<file path="src/rtl/changed_check_ctrl.sv">
// Change-rule checker for a watched signal: arms on start, waits SKIP cycles,
// then checks $changed/$stable/$rose/$fell every cycle, counting failures.
module changed_check_ctrl #(
    parameter int unsigned WIDTH    = 1,
    parameter int unsigned SKIP     = 1,
    parameter int unsigned MAX_FAIL = 1
) (
    input  logic             clk,
    input  logic             rst_n,
    input  logic             start,
    input  logic             stop,
    input  logic [1:0]       mode,
    input  logic [WIDTH-1:0] val,
    output logic             busy,
    output logic [31:0]      cyc,
    output logic             fail,
    output logic [15:0]      fail_count,
    output logic             done,
    output logic             halted
);

    localparam int unsigned CYC_W = 32;
    localparam int unsigned FC_W  = 16;
    localparam int unsigned SK_W  = 32;

    localparam logic [1:0] ST_IDLE  = 2'd0;
    localparam logic [1:0] ST_SKIP  = 2'd1;
    localparam logic [1:0] ST_CHECK = 2'd2;
    localparam logic [1:0] ST_HALT  = 2'd3;

    localparam logic [1:0] MODE_CHANGED = 2'b00;
    localparam logic [1:0] MODE_STABLE  = 2'b01;
    localparam logic [1:0] MODE_ROSE    = 2'b10;
    localparam logic [1:0] MODE_FELL    = 2'b11;

    localparam logic [FC_W-1:0] FC_SAT     = {FC_W{1'b1}};
    localparam logic [FC_W-1:0] FAIL_LIMIT = FC_W'(MAX_FAIL);
    localparam logic [SK_W-1:0] SKIP_LOAD  = SK_W'(SKIP);
    localparam logic            HALT_EN    = (MAX_FAIL != 0);

    logic [1:0]       state_q, state_d;
    logic [1:0]       mode_q, mode_d;
    logic [WIDTH-1:0] prev_q, prev_d;
    logic [CYC_W-1:0] cyc_q, cyc_d;
    logic [FC_W-1:0]  fail_count_q, fail_count_d;
    logic [SK_W-1:0]  skip_q, skip_d;
    logic             busy_q, busy_d;
    logic             fail_q, fail_d;
    logic             done_q, done_d;
    logic             halted_q, halted_d;

    logic             rule_ok_c;
    logic             arm_c;
    logic [FC_W-1:0]  fail_count_inc_c;

    // Rule evaluation on the current sample against the previous one.
    always_comb begin
        rule_ok_c = 1'b1;
        case (mode_q)
            MODE_CHANGED: rule_ok_c = (val != prev_q);
            MODE_STABLE:  rule_ok_c = (val == prev_q);
            MODE_ROSE:    rule_ok_c = !prev_q[0] && val[0];
            MODE_FELL:    rule_ok_c = prev_q[0] && !val[0];
            default:      rule_ok_c = 1'b1;
        endcase
    end

    assign arm_c            = start && !stop;
    assign fail_count_inc_c = (fail_count_q == FC_SAT) ? fail_count_q
                                                       : fail_count_q + FC_W'(1);

    always_comb begin
        state_d      = state_q;
        mode_d       = mode_q;
        prev_d       = prev_q;
        cyc_d        = cyc_q;
        fail_count_d = fail_count_q;
        skip_d       = skip_q;
        busy_d       = busy_q;
        fail_d       = 1'b0;
        done_d       = 1'b0;
        halted_d     = halted_q;

        case (state_q)
            ST_IDLE, ST_HALT: begin
                if (arm_c) begin
                    mode_d       = mode;
                    prev_d       = val;
                    cyc_d        = '0;
                    fail_count_d = '0;
                    skip_d       = SKIP_LOAD;
                    busy_d       = 1'b1;
                    halted_d     = 1'b0;
                    state_d      = (SKIP_LOAD == '0) ? ST_CHECK : ST_SKIP;
                end
            end

            ST_SKIP: begin
                prev_d = val;
                cyc_d  = cyc_q + CYC_W'(1);
                skip_d = skip_q - SK_W'(1);
                if (stop) begin
                    state_d = ST_IDLE;
                    busy_d  = 1'b0;
                    done_d  = 1'b1;
                end else if (skip_q <= SK_W'(1)) begin
                    state_d = ST_CHECK;
                end
            end

            ST_CHECK: begin
                prev_d = val;
                cyc_d  = cyc_q + CYC_W'(1);
                if (!rule_ok_c) begin
                    fail_d       = 1'b1;
                    fail_count_d = fail_count_inc_c;
                end
                // A stop in the same cycle still counts the failure but wins over HALT.
                if (stop) begin
                    state_d = ST_IDLE;
                    busy_d  = 1'b0;
                    done_d  = 1'b1;
                end else if (HALT_EN && !rule_ok_c && (fail_count_inc_c == FAIL_LIMIT)) begin
                    state_d  = ST_HALT;
                    busy_d   = 1'b0;
                    halted_d = 1'b1;
                end
            end

            default: begin
                state_d  = ST_IDLE;
                busy_d   = 1'b0;
                halted_d = 1'b0;
            end
        endcase
    end

    always_ff @(posedge clk or negedge rst_n) begin
        if (!rst_n) begin
            state_q      <= ST_IDLE;
            mode_q       <= MODE_CHANGED;
            prev_q       <= '0;
            cyc_q        <= '0;
            fail_count_q <= '0;
            skip_q       <= '0;
            busy_q       <= 1'b0;
            fail_q       <= 1'b0;
            done_q       <= 1'b0;
            halted_q     <= 1'b0;
        end else begin
            state_q      <= state_d;
            mode_q       <= mode_d;
            prev_q       <= prev_d;
            cyc_q        <= cyc_d;
            fail_count_q <= fail_count_d;
            skip_q       <= skip_d;
            busy_q       <= busy_d;
            fail_q       <= fail_d;
            done_q       <= done_d;
            halted_q     <= halted_d;
        end
    end

    assign busy       = busy_q;
    assign cyc        = cyc_q;
    assign fail       = fail_q;
    assign fail_count = fail_count_q;
    assign done       = done_q;
    assign halted     = halted_q;

endmodule
</file>
<file path="config.mk">
export PLATFORM = asap7
export DESIGN_NAME = changed_check_ctrl
export DESIGN_NICKNAME = d
export VERILOG_FILES = /design/src/rtl/changed_check_ctrl.sv
export SDC_FILE = /design/constraint.sdc
export NUM_CORES = 1
export LEC_CHECK = 0
export BUFFER_PORTS_ARGS = -buffer_cell BUFx2_ASAP7_75t_R
export CORE_MARGIN = 1
export CORE_UTILIZATION = 45
export CORNER = BC
export CTS_CLUSTER_DIAMETER = 40
export CTS_CLUSTER_SIZE = 24
export DETAILED_ROUTE_END_ITERATION = 10
export PLACE_DENSITY = 0.66
export SKIP_LAST_GASP = 1
export SYNTH_ARGS = -nofsm -noshare
export SYNTH_HDL_FRONTEND = slang
export SYNTH_SLANG_ARGS = --single-unit
</file>
<file path="constraint.sdc">
# times in ps, capacitances in fF
create_clock -name clk -period 343 [get_ports clk]
set_input_delay 51.45 -clock clk [delete_from_list [all_inputs] [get_ports clk]]
set_output_delay 51.45 -clock clk [all_outputs]
set_load 2 [all_outputs]
</file>
==> impl_results.html, run 1 <==
<table>
<tr><th>Metric</th><th>Value</th></tr>
<tr><th colspan="2">Status</th></tr>
<tr><td>Status</td><td>finished clean</td></tr>
<tr><th colspan="2">Timing</th></tr>
<tr><td>Period utilisation layout</td><td>0.848</td></tr>
<tr><td>Transition time at the pin with the least slew margin</td><td>roughly 130 ps</td></tr>
<tr><td>Count of final hold-check violations</td><td>0</td></tr>
<tr><td>Post-layout minimum cycle time</td><td>just under 300 ps</td></tr>
<tr><td>Slew Limit Headroom</td><td>0.597</td></tr>
<tr><td>Number of setup violations in the final report</td><td>0</td></tr>
<tr><td>Unrepaired setup endpoints after global routing</td><td>false</td></tr>
<tr><td>Max Slew Vio Count</td><td>0</td></tr>
<tr><td>Fmax</td><td>~3.4 GHz</td></tr>
<tr><td>Worst Hold Slack</td><td>13.5 ps</td></tr>
<tr><td>Post-route clock skew</td><td>3.37 ps</td></tr>
<tr><td>Total negative slack for setup checks</td><td>0 ps</td></tr>
<tr><th colspan="2">Yosys</th></tr>
<tr><td>Most frequent cells after synthesis</td><td>DFFASRHQNx1_ASAP7_75t_R (89), INVx1_ASAP7_75t_R (77), AND3x1_ASAP7_75t_R (52)</td></tr>
<tr><td>Cell taking the most area after synthesis</td><td>DFFASRHQNx1_ASAP7_75t_R</td></tr>
<tr><td>Top cells by area, synth</td><td>DFFASRHQNx1_ASAP7_75t_R (47%), AND3x1_ASAP7_75t_R (6.4%), AO21x1_ASAP7_75t_R (5.6%)</td></tr>
<tr><td>Synth async-reset ratio</td><td>1.00</td></tr>
<tr><td>Number of register bits inferred by synthesis</td><td>89</td></tr>
<tr><td>Yosys top cell area share</td><td>0.473</td></tr>
<tr><td>Dominant synthesized flop cell</td><td>DFFASRHQNx1_ASAP7_75t_R</td></tr>
<tr><td>Average cell area after synthesis</td><td>~0.14 um2</td></tr>
<tr><td>Warnings, synthesis</td><td>1</td></tr>
<tr><td>Fraction of the yosys area taken by sequential cells</td><td>0.473</td></tr>
<tr><td>Most frequent cell after synthesis</td><td>DFFASRHQNx1_ASAP7_75t_R</td></tr>
<tr><td>Netlist area before placement</td><td>between 70 and 80 um2</td></tr>
<tr><td>Post-synthesis instance total</td><td>between 500 and 600</td></tr>
<tr><td>Distinct cells, synth</td><td>30</td></tr>
<tr><th colspan="2">Global route</th></tr>
<tr><td>Aggregate global-route resource usage</td><td>0.0799</td></tr>
<tr><td>M4 Track Usage GR</td><td>0.0247</td></tr>
<tr><td>Via count of the first global-routing pass</td><td>between 4000 and 5000</td></tr>
<tr><td>M2 track utilization from global routing</td><td>0.189</td></tr>
<tr><td>Global-route wire length before repair</td><td>2.22 mm</td></tr>
<tr><td>Remaining global-route overflow</td><td>0</td></tr>
<tr><td>Maximum number of pins on one net before global-route repair</td><td>between 50 and 60</td></tr>
<tr><td>Most heavily used metal layer in global routing</td><td>M2</td></tr>
<tr><td>Global Route M3 Usage</td><td>0.152</td></tr>
<tr><th colspan="2">Placement</th></tr>
<tr><td>Total half-perimeter wirelength after legalization and detailed placement</td><td>~980 um</td></tr>
<tr><td>Placer's final routability congestion estimate</td><td>0.561</td></tr>
<tr><td>Placed cell area</td><td>around 80 um2</td></tr>
<tr><td>Cell Count Post-Placement</td><td>around 740</td></tr>
<tr><td>Buffers on Ports</td><td>58</td></tr>
<tr><th colspan="2">Clock network</th></tr>
<tr><td>CTS Buffer Depth</td><td>2</td></tr>
<tr><td>Post-cts sizing count</td><td>0</td></tr>
<tr><td>Insertion delay of the later-clocked pin in the worst-skew pair</td><td>49 ps</td></tr>
<tr><td>Library cell used as clock root buffer</td><td>BUFx4_ASAP7_75t_R</td></tr>
<tr><td>Count of clock tree sinks</td><td>between 80 and 90</td></tr>
<tr><td>Post CTS Setup Buffer Count</td><td>0</td></tr>
<tr><td>Register clock-pin slew on the reported worst setup and hold paths</td><td>between 20 and 25 ps</td></tr>
<tr><td>Maximum level of the CTS H-tree</td><td>3</td></tr>
<tr><td>Number of buffers inserted during clock tree synthesis</td><td>9</td></tr>
<tr><td>Clock tree from TritonCTS</td><td>built</td></tr>
<tr><td>Quantity of hold-fixing buffers added after cts</td><td>0</td></tr>
<tr><th colspan="2">Cells and area</th></tr>
<tr><td>Non-filler cells, final</td><td>755</td></tr>
<tr><td>Number of antenna diodes</td><td>0</td></tr>
<tr><td>Layout cell share with drive strength beyond 1</td><td>0.276</td></tr>
<tr><td>Number of nets in the finished design</td><td>between 600 and 700</td></tr>
<tr><td>Post-route design area</td><td>~83 um2</td></tr>
<tr><td>Area added between synthesis and finish</td><td>16.5%</td></tr>
<tr><th colspan="2">Critical path</th></tr>
<tr><td>Largest stage delay on the critical path</td><td>62 ps</td></tr>
<tr><td>Critical path launch point type</td><td>flip-flop</td></tr>
<tr><td>Standard cell with the maximum stage delay on the critical path</td><td>DFFASRHQNx1_ASAP7_75t_R</td></tr>
<tr><td>Family with the most delay on the worst path</td><td>simple AND/OR/NAND/NOR gates</td></tr>
<tr><td>Critical path buffer and inverter count</td><td>0</td></tr>
<tr><td>Ordered list of cells on the worst path</td><td>OR4x1, OR4x1, OR3x1, XNOR2x1, OR5x1, OR3x1, AOI21x1</td></tr>
<tr><td>CP max FO</td><td>7</td></tr>
<tr><td>Setup CP Type</td><td>reg2reg</td></tr>
<tr><td>Critical Path AT</td><td>324 ps</td></tr>
<tr><td>Critical Path End Type</td><td>flip-flop</td></tr>
<tr><td>Data required time of the worst path</td><td>between 300 and 400 ps</td></tr>
<tr><th colspan="2">Drt</th></tr>
<tr><td>Post-route DRC violation count</td><td>0</td></tr>
<tr><td>TritonRoute pass-1 iters</td><td>4</td></tr>
<tr><td>Violation count after the first detailed-routing iteration</td><td>~190</td></tr>
<tr><td>Detailed-route vias per instance</td><td>~6.9</td></tr>
<tr><td>Antenna-violating nets left</td><td>0</td></tr>
<tr><td>Final routed wire length divided by cell count</td><td>around 1.8 um</td></tr>
<tr><td>Final routed wirelength across all metal layers</td><td>between 1 and 1.5 mm</td></tr>
<tr><td>Routed vias</td><td>approximately 5200</td></tr>
<tr><th colspan="2">Floorplanning</th></tr>
<tr><td>Die Footprint</td><td>213 um2</td></tr>
<tr><td>IO Pins</td><td>between 50 and 60</td></tr>
<tr><td>Width of the die</td><td>about 15 um</td></tr>
<tr><td>Core outline area</td><td>approximately 160 um2</td></tr>
<tr><td>Effective utilization at floorplan</td><td>0.458</td></tr>
<tr><td># rows</td><td>46</td></tr>
<tr><td>Die H</td><td>~15 um</td></tr>
<tr><th colspan="2">Pwr</th></tr>
<tr><td>Worst vdd ir</td><td>around 3600 uV</td></tr>
<tr><td>Static leakage</td><td>~42 nW</td></tr>
<tr><td>Power density of the placed cells</td><td>around 15000 nW/um2</td></tr>
<tr><td>Total power</td><td>1.22 mW</td></tr>
<tr><th colspan="2">Worst hold path</th></tr>
<tr><td>Worst Hold Class</td><td>in2reg</td></tr>
<tr><th colspan="2">Flow run</th></tr>
<tr><td>Max-cap viol count</td><td>0</td></tr>
</table>
==> report_power, final <==
| part | switching (mW) | internal, mW | total, mW | leakage, nW |
|---|---|---|---|---|
| logic | 0.247 | 0.272 | 0.519 | 32.0 |
| registers | 0.0852 | 0.378 | 0.463 | 9.12 |
| clock network | 0.134 | 0.0992 | 0.233 | 1.26 |
| total | 0.466 | 0.749 | 1.22 | 42.3 |
==> cell usage in the layout (no fill, tap or decap), types with 2 or more instances in the layout <==
| cell type | n |
|---|---|
| OR3x1_ASAP7_75t_R | 25 |
| INVx4_ASAP7_75t_R | 2 |
| NOR2x1_ASAP7_75t_R | 24 |
| AOI21x1_ASAP7_75t_R | 7 |
| AO32x1_ASAP7_75t_R | 3 |
| XNOR2x2_ASAP7_75t_R | 19 |
| BUFx4_ASAP7_75t_R | 9 |
| OA211x2_ASAP7_75t_R | 18 |
| OR5x1_ASAP7_75t_R | 6 |
| NAND2x1_ASAP7_75t_R | 15 |
| INVx1_ASAP7_75t_R | 77 |
| AO21x1_ASAP7_75t_R | 46 |
| OR2x2_ASAP7_75t_R | 13 |
| OAI21x1_ASAP7_75t_R | 10 |
| AO22x1_ASAP7_75t_R | 3 |
| INVx3_ASAP7_75t_R | 2 |
| TIEHIx1_ASAP7_75t_R | 89 |
| XNOR2x1_ASAP7_75t_R | 2 |
| NOR3x1_ASAP7_75t_R | 2 |
| BUFx3_ASAP7_75t_R | 4 |
| OA21x2_ASAP7_75t_R | 19 |
| AND3x1_ASAP7_75t_R | 52 |
| DFFASRHQNx1_ASAP7_75t_R | 89 |
| BUFx2_ASAP7_75t_R | 59 |
| OR4x1_ASAP7_75t_R | 17 |
| AND5x1_ASAP7_75t_R | 2 |
| BUFx8_ASAP7_75t_R | 2 |
| AND4x1_ASAP7_75t_R | 9 |
| AND2x2_ASAP7_75t_R | 32 |
==> state kept, by name (all words and copies together), names as in the netlist <==
register,cells
cyc,32
busy,1
done,1
halted,1
mode_q,2
state_q,2
skip_q,32
prev_q,1
fail,1
fail_count,16
==> routing by layer <==
metal  wire length (um)  up-vias
M1                    -     1944
M5                   37        0
M6                    0        0
M4                  140       33
M2                  543     2932
M3                  645      277
M7                    0        -
==> cell type report <==
type | count | area [um2]
Fill cell | 861 | 72.6
Tie cell | 89 | 3.89
Clock buffer | 12 | 1.34
Inverter | 77 | 3.37
Clock inverter | 4 | 0.321
Timing Repair Buffer | 63 | 4.72
Multi-Input combinational cell | 329 | 33.0
Sequential cell | 89 | 33.7
Tap cell | 92 | 2.68
==> logic make-up after synthesis <==
group | count (synthesis) | synth area share
AOI/OAI and AO/OA | 111 | 0.162
other | 1 | 0.000614
xor gates and xnor gates | 21 | 0.0477
and+or+nand+nor | 197 | 0.252
DFF | 89 | 0.473
buffers and inverters | 92 | 0.0636
==> worst paths after layout <==
kind / startpoint / slack (ps) / endpoint / depth (start not counted)
max reg2reg: fail_count[9] / 52 / halted / 7
max: fail_count[9] / 52 / halted / 7
min in group asynchronous: rst_n / 25 / skip_q[25] / 1
min: mode[0] / 13 / mode_q[0] / 2
min reg2reg: halted / 43 / halted / 1
max in group asynchronous: rst_n / 238 / fail_count[0] / 2
==> per-stage QoR <==
stage,setup WS (ps),utilization
5_1_grt,48.5,0.534
3_3_place_gp,63.7,0.523
3_5_place_dp,59.1,0.523
4_1_cts,54.6,0.534
2_1_floorplan,63.2,-
6_report,52.3,0.534
Note: power is estimated with default switching activity, not from simulation.
==> run 2, diff against run 1 <==
Clock period 343 ps to 300 ps, I/O delays scaled along.
==> impl_results.html, run 2 (same netlist as run 1, synthesis figures left out) <==
<table>
<tr><th>Metric</th><th>Value</th></tr>
<tr><th colspan="2">Status</th></tr>
<tr><td>Status</td><td>finished clean</td></tr>
<tr><th colspan="2">Worst hold path</th></tr>
<tr><td>Hold Path Sink</td><td>mode_q[1]</td></tr>
<tr><td>Worst Hold Class</td><td>in2reg</td></tr>
<tr><td>Hold path depth</td><td>2 (unchanged)</td></tr>
<tr><td>Hold wc startpoint</td><td>mode[1]</td></tr>
<tr><th colspan="2">Cells and area</th></tr>
<tr><td>Non-filler cells, final</td><td>763 (+1.1%)</td></tr>
<tr><td>Number of nets in the finished design</td><td>673 (+1.2%)</td></tr>
<tr><td>Layout cell share with drive strength beyond 1</td><td>0.285 (+0.00863)</td></tr>
<tr><td>Post-route design area</td><td>83.9 um2 (+1.0%)</td></tr>
<tr><td>Fill cells</td><td>861 (unchanged)</td></tr>
<tr><td>Number of antenna diodes</td><td>0 (unchanged)</td></tr>
<tr><td>Area added between synthesis and finish</td><td>17.7%</td></tr>
<tr><td>Most frequent cells in the layout</td><td>DFFASRHQNx1_ASAP7_75t_R (89), TIEHIx1_ASAP7_75t_R (89), INVx1_ASAP7_75t_R (77)</td></tr>
<tr><td>Final core utilization</td><td>0.539 (+0.00553)</td></tr>
<tr><th colspan="2">Critical path</th></tr>
<tr><td>FF-to-FF path depth</td><td>7 (unchanged)</td></tr>
<tr><td>Setup CP Type</td><td>reg2reg</td></tr>
<tr><td>Largest stage delay on the critical path</td><td>58 ps (-4 ps)</td></tr>
<tr><td>Data required time of the worst path</td><td>335 ps (-42 ps)</td></tr>
<tr><td>Ordered list of cells on the worst path</td><td>OR4x1, OR4x1, OR3x1, XNOR2x1, OR5x1, OR3x1, AOI21x1</td></tr>
<tr><td>Critical path buffer and inverter count</td><td>0 (unchanged)</td></tr>
<tr><td>CP max FO</td><td>6 (-1)</td></tr>
<tr><td>Critical path launch point type</td><td>flip-flop</td></tr>
<tr><td>Family with the most delay on the worst path</td><td>simple AND/OR/NAND/NOR gates</td></tr>
<tr><td>Critical Path AT</td><td>305 ps (-20 ps)</td></tr>
<tr><td>Launching point of the worst reg2reg path</td><td>fail_count[10]</td></tr>
<tr><td>Standard cell with the maximum stage delay on the critical path</td><td>DFFASRHQNx1_ASAP7_75t_R</td></tr>
<tr><td>Endpoint of the lowest-slack register-to-register path</td><td>halted</td></tr>
<tr><td>Reg2Reg Setup Slack</td><td>30 ps (-22 ps)</td></tr>
<tr><td>Critical Path End Type</td><td>flip-flop</td></tr>
<tr><th colspan="2">Floorplanning</th></tr>
<tr><td>Core outline area</td><td>156 um2 (unchanged)</td></tr>
<tr><td>Die H</td><td>14.6 um (unchanged)</td></tr>
<tr><td>Effective utilization at floorplan</td><td>0.458 (unchanged)</td></tr>
<tr><td>IO Pins</td><td>59 (unchanged)</td></tr>
<tr><td>Width of the die</td><td>14.6 um (unchanged)</td></tr>
<tr><td>Die Footprint</td><td>213 um2 (unchanged)</td></tr>
<tr><td># rows</td><td>46 (unchanged)</td></tr>
<tr><th colspan="2">Drt</th></tr>
<tr><td>Violation count after the first detailed-routing iteration</td><td>233 (+20%)</td></tr>
<tr><td>Post-route DRC violation count</td><td>0 (unchanged)</td></tr>
<tr><td>Final routed wirelength across all metal layers</td><td>1.35 mm (-1.4%)</td></tr>
<tr><td>Detailed-route vias per instance</td><td>6.80 (-0.95%)</td></tr>
<tr><td>Routed vias</td><td>5191 (+0.096%)</td></tr>
<tr><td>TritonRoute pass-1 iters</td><td>4 (unchanged)</td></tr>
<tr><td>Final routed wire length divided by cell count</td><td>1.77 um (-2.4%)</td></tr>
<tr><td>Antenna-violating nets left</td><td>0 (unchanged)</td></tr>
<tr><th colspan="2">Global route</th></tr>
<tr><td>Maximum number of pins on one net before global-route repair</td><td>70 (+30%)</td></tr>
<tr><td>M4 Track Usage GR</td><td>0.0239 (-0.000748)</td></tr>
<tr><td>Most heavily used metal layer in global routing</td><td>M2</td></tr>
<tr><td>Aggregate global-route resource usage</td><td>0.0804 (+0.000522)</td></tr>
<tr><td>M2 track utilization from global routing</td><td>0.201 (+0.0119)</td></tr>
<tr><td>Global Route M3 Usage</td><td>0.144 (-0.00837)</td></tr>
<tr><td>Remaining global-route overflow</td><td>0 (unchanged)</td></tr>
<tr><td>Via count of the first global-routing pass</td><td>4733 (-1.4%)</td></tr>
<tr><td>Global-route wire length before repair</td><td>2.23 mm (+0.32%)</td></tr>
<tr><th colspan="2">Clock network</th></tr>
<tr><td>Post CTS Setup Buffer Count</td><td>0 (unchanged)</td></tr>
<tr><td>Register clock-pin slew on the reported worst setup and hold paths</td><td>20 ps (about the same)</td></tr>
<tr><td>Number of buffers inserted during clock tree synthesis</td><td>9 (unchanged)</td></tr>
<tr><td>Clock tree from TritonCTS</td><td>built</td></tr>
<tr><td>Count of clock tree sinks</td><td>89 (unchanged)</td></tr>
<tr><td>CTS Buffer Depth</td><td>2 (unchanged)</td></tr>
<tr><td>Library cell used as clock root buffer</td><td>BUFx4_ASAP7_75t_R</td></tr>
<tr><td>Post-cts sizing count</td><td>0 (unchanged)</td></tr>
<tr><td>Maximum level of the CTS H-tree</td><td>3 (unchanged)</td></tr>
<tr><td>Quantity of hold-fixing buffers added after cts</td><td>0 (unchanged)</td></tr>
<tr><td>Insertion delay of the later-clocked pin in the worst-skew pair</td><td>49 ps (about the same)</td></tr>
<tr><th colspan="2">Placement</th></tr>
<tr><td>Place WS</td><td>32.3 ps (-26.8 ps)</td></tr>
<tr><td>Cell Count Post-Placement</td><td>747 (+1.1%)</td></tr>
<tr><td>Placed cell area</td><td>82.1 um2 (+0.93%)</td></tr>
<tr><td>Buffers on Ports</td><td>58 (unchanged)</td></tr>
<tr><td>Placer's final routability congestion estimate</td><td>0.542 (-3.3%)</td></tr>
<tr><td>Total half-perimeter wirelength after legalization and detailed placement</td><td>973 um (-0.99%)</td></tr>
<tr><th colspan="2">Timing</th></tr>
<tr><td>Max Slew Vio Count</td><td>0 (unchanged)</td></tr>
<tr><td>Final setup margin</td><td>29.9 ps (-22.4 ps)</td></tr>
<tr><td>Fmax</td><td>3.70 GHz (+7.6%)</td></tr>
<tr><td>Unrepaired setup endpoints after global routing</td><td>false</td></tr>
<tr><td>Slew Limit Headroom</td><td>0.537 (-0.0600)</td></tr>
<tr><td>Post-route clock skew</td><td>3.77 ps (+0.398 ps)</td></tr>
<tr><td>Transition time at the pin with the least slew margin</td><td>148 ps (+19.2 ps)</td></tr>
<tr><td>Total negative slack for setup checks</td><td>0 ps (unchanged)</td></tr>
<tr><td>Post-layout minimum cycle time</td><td>270 ps (-20.6 ps)</td></tr>
<tr><td>Period utilisation layout</td><td>0.900 (+0.0527)</td></tr>
<tr><td>Number of setup violations in the final report</td><td>0 (unchanged)</td></tr>
<tr><td>Count of final hold-check violations</td><td>0 (unchanged)</td></tr>
<tr><th colspan="2">Pwr</th></tr>
<tr><td>Internal</td><td>871 uW (+16%)</td></tr>
<tr><td>Worst vdd ir</td><td>3730 uV (+3.8%)</td></tr>
<tr><td>Switching power</td><td>540 uW (+16%)</td></tr>
<tr><td>Static leakage</td><td>43.5 nW (+2.8%)</td></tr>
<tr><td>Clock share of power</td><td>0.199 (+0.007)</td></tr>
<tr><td>Sequential share of power</td><td>0.372 (-0.009)</td></tr>
<tr><td>Power density of the placed cells</td><td>16800 nW/um2 (+15%)</td></tr>
<tr><td>Fraction of power consumed by combinational cells</td><td>0.429 (+0.002)</td></tr>
<tr><td>Switching share of power</td><td>0.382 (-0.000892)</td></tr>
<tr><th colspan="2">Flow run</th></tr>
<tr><td>Max-cap viol count</td><td>0 (unchanged)</td></tr>
</table>
==> run 2: changes by cell type in the layout (fill, tap and decap cells not counted) <==
cell / before / now
BUFx3_ASAP7_75t_R: 4 / 11
INVx5_ASAP7_75t_R: 0 / 1
BUFx2_ASAP7_75t_R: 59 / 58
BUFx12_ASAP7_75t_R: 0 / 1
INVx4_ASAP7_75t_R: 2 / 3
BUFx8_ASAP7_75t_R: 2 / 1
INVx3_ASAP7_75t_R: 2 / 1
BUFx6f_ASAP7_75t_R: 1 / 2
==> run 2: cell type report <==
type                            count  area (um2)  share of cell area
Sequential cell                    89        33.7               0.402
Multi-Input combinational cell    329        33.0               0.393
Timing Repair Buffer               71        5.48              0.0654
Tie cell                           89        3.89              0.0464
Inverter                           77        3.37              0.0402
Tap cell                           92        2.68              0.0320
Clock buffer                       11        1.33              0.0158
Clock inverter                      5       0.437             0.00521
==> run 2: worst max-delay path by stage <==
stage	slack, ps	end	start	cells past startpoint
floorplan	20	cyc[30]	state_q[0]	8
global placement	37	halted	fail_count[10]	7
detailed placement	32	halted	fail_count[10]	7
CTS	30	halted	fail_count[10]	7
global route	23	halted	fail_count[10]	7
finish	30	halted	fail_count[10]	7
==> run 2: per-layer routing <==
metal  wire, um  vias to the layer above
M7            0                        -
M6            0                        0
M5           41                        0
M4          139                       37
M3          606                      294
M2          561                     2901
M1            -                     1959
==> run 2: stage by stage <==
stage	hold WS (ps)	total power [mW]
2_1_floorplan	28.1	1.05
4_1_cts	5.98	1.42
5_1_grt	4.15	1.47
3_5_place_dp	41.2	1.14
3_3_place_gp	41.2	1.13
6_report	7.82	1.41
==> run 2: power by group through the flow <==
| stage | registers, mW | clock network, mW | logic (mW) |
|---|---|---|---|
| 3_5_place_dp | 0.535 | 0 | 0.604 |
| 5_1_grt | 0.532 | 0.300 | 0.636 |
| 6_report | 0.525 | 0.280 | 0.606 |
| 3_3_place_gp | 0.532 | 0 | 0.600 |
| 2_1_floorplan | 0.527 | 0 | 0.521 |
| 4_1_cts | 0.525 | 0.287 | 0.607 |
==> run 2: worst register-to-register path: cells and delay by family, from the launching register on <==
family	cells	stage delay (ps)
AND/OR/NAND/NOR	5	170
XOR/XNOR	1	21
flip-flops	1	58
AO/OA/AOI/OAI	1	9
==> run 3, diff against run 2 <==
Settings changed: RECOVER_POWER set to 100.
==> impl_results.html, run 3 (same netlist as run 1, synthesis figures left out) <==
<table>
<tr><th>Metric</th><th>Value</th></tr>
<tr><th colspan="2">Placement</th></tr>
<tr><td>Placer's final routability congestion estimate</td><td>0.542 (unchanged)</td></tr>
<tr><td>Buffers on Ports</td><td>58 (unchanged)</td></tr>
<tr><td>Total half-perimeter wirelength after legalization and detailed placement</td><td>973 um (unchanged)</td></tr>
<tr><th colspan="2">Timing</th></tr>
<tr><td>Post-route clock skew</td><td>3.69 ps (-0.0802 ps)</td></tr>
<tr><td>Number of setup violations in the final report</td><td>0 (unchanged)</td></tr>
<tr><td>Max Slew Vio Count</td><td>0 (unchanged)</td></tr>
<tr><td>Period utilisation layout</td><td>0.900 (about the same)</td></tr>
<tr><td>Total negative slack for setup checks</td><td>0 ps (unchanged)</td></tr>
<tr><td>Transition time at the pin with the least slew margin</td><td>141 ps (-7.43 ps)</td></tr>
<tr><td>Fmax</td><td>3.70 GHz (about the same)</td></tr>
<tr><td>Worst Hold Slack</td><td>7.68 ps (-0.137 ps)</td></tr>
<tr><td>Unrepaired setup endpoints after global routing</td><td>false</td></tr>
<tr><td>Post-layout minimum cycle time</td><td>270 ps (-0.0389 ps)</td></tr>
<tr><td>Slew Limit Headroom</td><td>0.560 (+0.0232)</td></tr>
<tr><td>Count of final hold-check violations</td><td>0 (unchanged)</td></tr>
<tr><th colspan="2">Critical path</th></tr>
<tr><td>Reg2Reg Setup Slack</td><td>30 ps (about the same)</td></tr>
<tr><td>Critical path launch point type</td><td>flip-flop</td></tr>
<tr><td>Data required time of the worst path</td><td>335 ps (about the same)</td></tr>
<tr><td>Launching point of the worst reg2reg path</td><td>fail_count[10]</td></tr>
<tr><td>CP startpoint</td><td>fail_count[10]</td></tr>
<tr><td>Critical Path End Type</td><td>flip-flop</td></tr>
<tr><td>CP max FO</td><td>6 (unchanged)</td></tr>
<tr><td>Setup CP Type</td><td>reg2reg</td></tr>
<tr><td>Critical Path AT</td><td>305 ps (about the same)</td></tr>
<tr><td>FF-to-FF path depth</td><td>7 (unchanged)</td></tr>
<tr><td>Endpoint of the lowest-slack register-to-register path</td><td>halted</td></tr>
<tr><th colspan="2">Cells and area</th></tr>
<tr><td>Total area of sequential cells</td><td>33.7 um2 (unchanged)</td></tr>
<tr><td>Area occupied by multi-input gates</td><td>33.0 um2 (unchanged)</td></tr>
<tr><td>Most frequent cells in the layout</td><td>DFFASRHQNx1_ASAP7_75t_R (89), TIEHIx1_ASAP7_75t_R (89), INVx1_ASAP7_75t_R (77)</td></tr>
<tr><td>Number of nets in the finished design</td><td>673 (unchanged)</td></tr>
<tr><td>Layout cell share with drive strength beyond 1</td><td>0.285 (unchanged)</td></tr>
<tr><td>Fill cells</td><td>869 (+0.93%)</td></tr>
<tr><td>Area added between synthesis and finish</td><td>17.4%</td></tr>
<tr><td>Number of antenna diodes</td><td>0 (unchanged)</td></tr>
<tr><th colspan="2">Drt</th></tr>
<tr><td>Routed vias</td><td>5207 (+0.31%)</td></tr>
<tr><td>Post-route DRC violation count</td><td>0 (unchanged)</td></tr>
<tr><td>Final routed wire length divided by cell count</td><td>1.77 um (+0.37%)</td></tr>
<tr><td>Detailed-route vias per instance</td><td>6.82 (+0.31%)</td></tr>
<tr><td>Antenna-violating nets left</td><td>0 (unchanged)</td></tr>
<tr><td>Final routed wirelength across all metal layers</td><td>1.35 mm (+0.37%)</td></tr>
<tr><td>TritonRoute pass-1 iters</td><td>4 (unchanged)</td></tr>
<tr><td>Violation count after the first detailed-routing iteration</td><td>193 (-17%)</td></tr>
<tr><th colspan="2">Pwr</th></tr>
<tr><td>Worst vdd ir</td><td>3750 uV (+0.49%)</td></tr>
<tr><td>Static leakage</td><td>43.1 nW (-1.1%)</td></tr>
<tr><td>Clock share of power</td><td>0.199 (about the same)</td></tr>
<tr><td>Power density of the placed cells</td><td>16800 nW/um2 (about the same)</td></tr>
<tr><td>Sequential share of power</td><td>0.373 (about the same)</td></tr>
<tr><td>Switching power</td><td>540 uW (about the same)</td></tr>
<tr><td>Switching share of power</td><td>0.383 (+0.000820)</td></tr>
<tr><td>Fraction of power consumed by combinational cells</td><td>0.428 (about the same)</td></tr>
<tr><td>Internal</td><td>868 uW (-0.36%)</td></tr>
<tr><th colspan="2">Clock network</th></tr>
<tr><td>Register clock-pin slew on the reported worst setup and hold paths</td><td>20 ps (about the same)</td></tr>
<tr><td>Post CTS Setup Buffer Count</td><td>0 (unchanged)</td></tr>
<tr><td>CTS Buffer Depth</td><td>2 (unchanged)</td></tr>
<tr><td>Count of clock tree sinks</td><td>89 (unchanged)</td></tr>
<tr><td>Post-cts sizing count</td><td>0 (unchanged)</td></tr>
<tr><td>Insertion delay of the later-clocked pin in the worst-skew pair</td><td>49 ps (about the same)</td></tr>
<tr><td>Library cell used as clock root buffer</td><td>BUFx4_ASAP7_75t_R</td></tr>
<tr><td>Clock tree from TritonCTS</td><td>built</td></tr>
<tr><td>Quantity of hold-fixing buffers added after cts</td><td>0 (unchanged)</td></tr>
<tr><td>Number of buffers inserted during clock tree synthesis</td><td>9 (unchanged)</td></tr>
<tr><td>Maximum level of the CTS H-tree</td><td>3 (unchanged)</td></tr>
<tr><th colspan="2">Global route</th></tr>
<tr><td>Global-route wire length before repair</td><td>2.23 mm (unchanged)</td></tr>
<tr><td>Aggregate global-route resource usage</td><td>0.0804 (unchanged)</td></tr>
<tr><td>Maximum number of pins on one net before global-route repair</td><td>70 (unchanged)</td></tr>
<tr><td>Remaining global-route overflow</td><td>0 (unchanged)</td></tr>
<tr><td>Via count of the first global-routing pass</td><td>4733 (unchanged)</td></tr>
<tr><th colspan="2">Floorplanning</th></tr>
<tr><td>Width of the die</td><td>14.6 um (unchanged)</td></tr>
<tr><td>Die Footprint</td><td>213 um2 (unchanged)</td></tr>
<tr><td>Die H</td><td>14.6 um (unchanged)</td></tr>
<tr><td>Effective utilization at floorplan</td><td>0.458 (unchanged)</td></tr>
<tr><td>IO Pins</td><td>59 (unchanged)</td></tr>
<tr><td>Core outline area</td><td>156 um2 (unchanged)</td></tr>
<tr><td># rows</td><td>46 (unchanged)</td></tr>
<tr><th colspan="2">Worst hold path</th></tr>
<tr><td>Hold wc startpoint</td><td>mode[1]</td></tr>
<tr><td>Worst Hold Class</td><td>in2reg</td></tr>
<tr><td>Hold path depth</td><td>2 (unchanged)</td></tr>
<tr><td>Hold Path Sink</td><td>mode_q[1]</td></tr>
<tr><th colspan="2">Status</th></tr>
<tr><td>Status</td><td>finished clean</td></tr>
<tr><th colspan="2">Flow run</th></tr>
<tr><td>Max-cap viol count</td><td>0 (unchanged)</td></tr>
</table>
## run 3: cell count changes in the layout (fill, tap and decap cells not counted)
cell / delta
BUFx2_ASAP7_75t_R: +10
BUFx3_ASAP7_75t_R: -9
BUFx6f_ASAP7_75t_R: -1
## run 3: power groups by stage
stage,Combinational (mW),Sequential [mW],Clock (mW)
floorplan,0.521,0.527,0
global placement,0.600,0.532,0
detailed placement,0.604,0.535,0
CTS,0.607,0.525,0.287
global route,0.633,0.532,0.300
finish,0.603,0.525,0.281
## run 3: layer usage
metal	wire, um	up-vias	GRT usage
M1	-	1959	-
M2	566	2917	0.201
M3	609	297	0.144
M4	137	34	0.0239
M5	39	0	0.0290
M6	0	0	0
M7	0	-	0
## run 3: worst max path at each step
stage                          to  slack, ps
after detailed placement   halted         32
after floorplan           cyc[30]         20
after CTS                  halted         30
after global routing       halted         23
final                      halted         30
after global placement     halted         37
## run 3: final cells by class
class                           instances  share of cell area
Tap cell                               92              0.0321
Sequential cell                        89               0.403
Tie cell                               89              0.0465
Clock inverter                          5             0.00523
Multi-Input combinational cell        329               0.394
Timing Repair Buffer                   71              0.0631
Clock buffer                           11              0.0159
Inverter                               77              0.0403
## run 3: per-stage QoR
step,cell area (um2),cells,util,setup slack (ps),power [mW]
2_1_floorplan,75.1,599,-,20.2,1.05
3_3_place_gp,82.1,747,0.528,36.9,1.13
3_5_place_dp,82.1,747,0.528,32.3,1.14
4_1_cts,83.9,763,0.539,29.9,1.42
5_1_grt,83.7,763,0.538,23.1,1.46
6_report,83.7,763,0.538,30.0,1.41
## run 3: critical path, cell delays in order, from the launching register on
cell and delay [ps]:
DFFASRHQNx1_ASAP7_75t_R 58, OR4x1_ASAP7_75t_R 39, OR4x1_ASAP7_75t_R 31, OR3x1_ASAP7_75t_R 35, XNOR2x1_ASAP7_75t_R 20, OR5x1_ASAP7_75t_R 39, OR3x1_ASAP7_75t_R 24, AOI21x1_ASAP7_75t_R 9
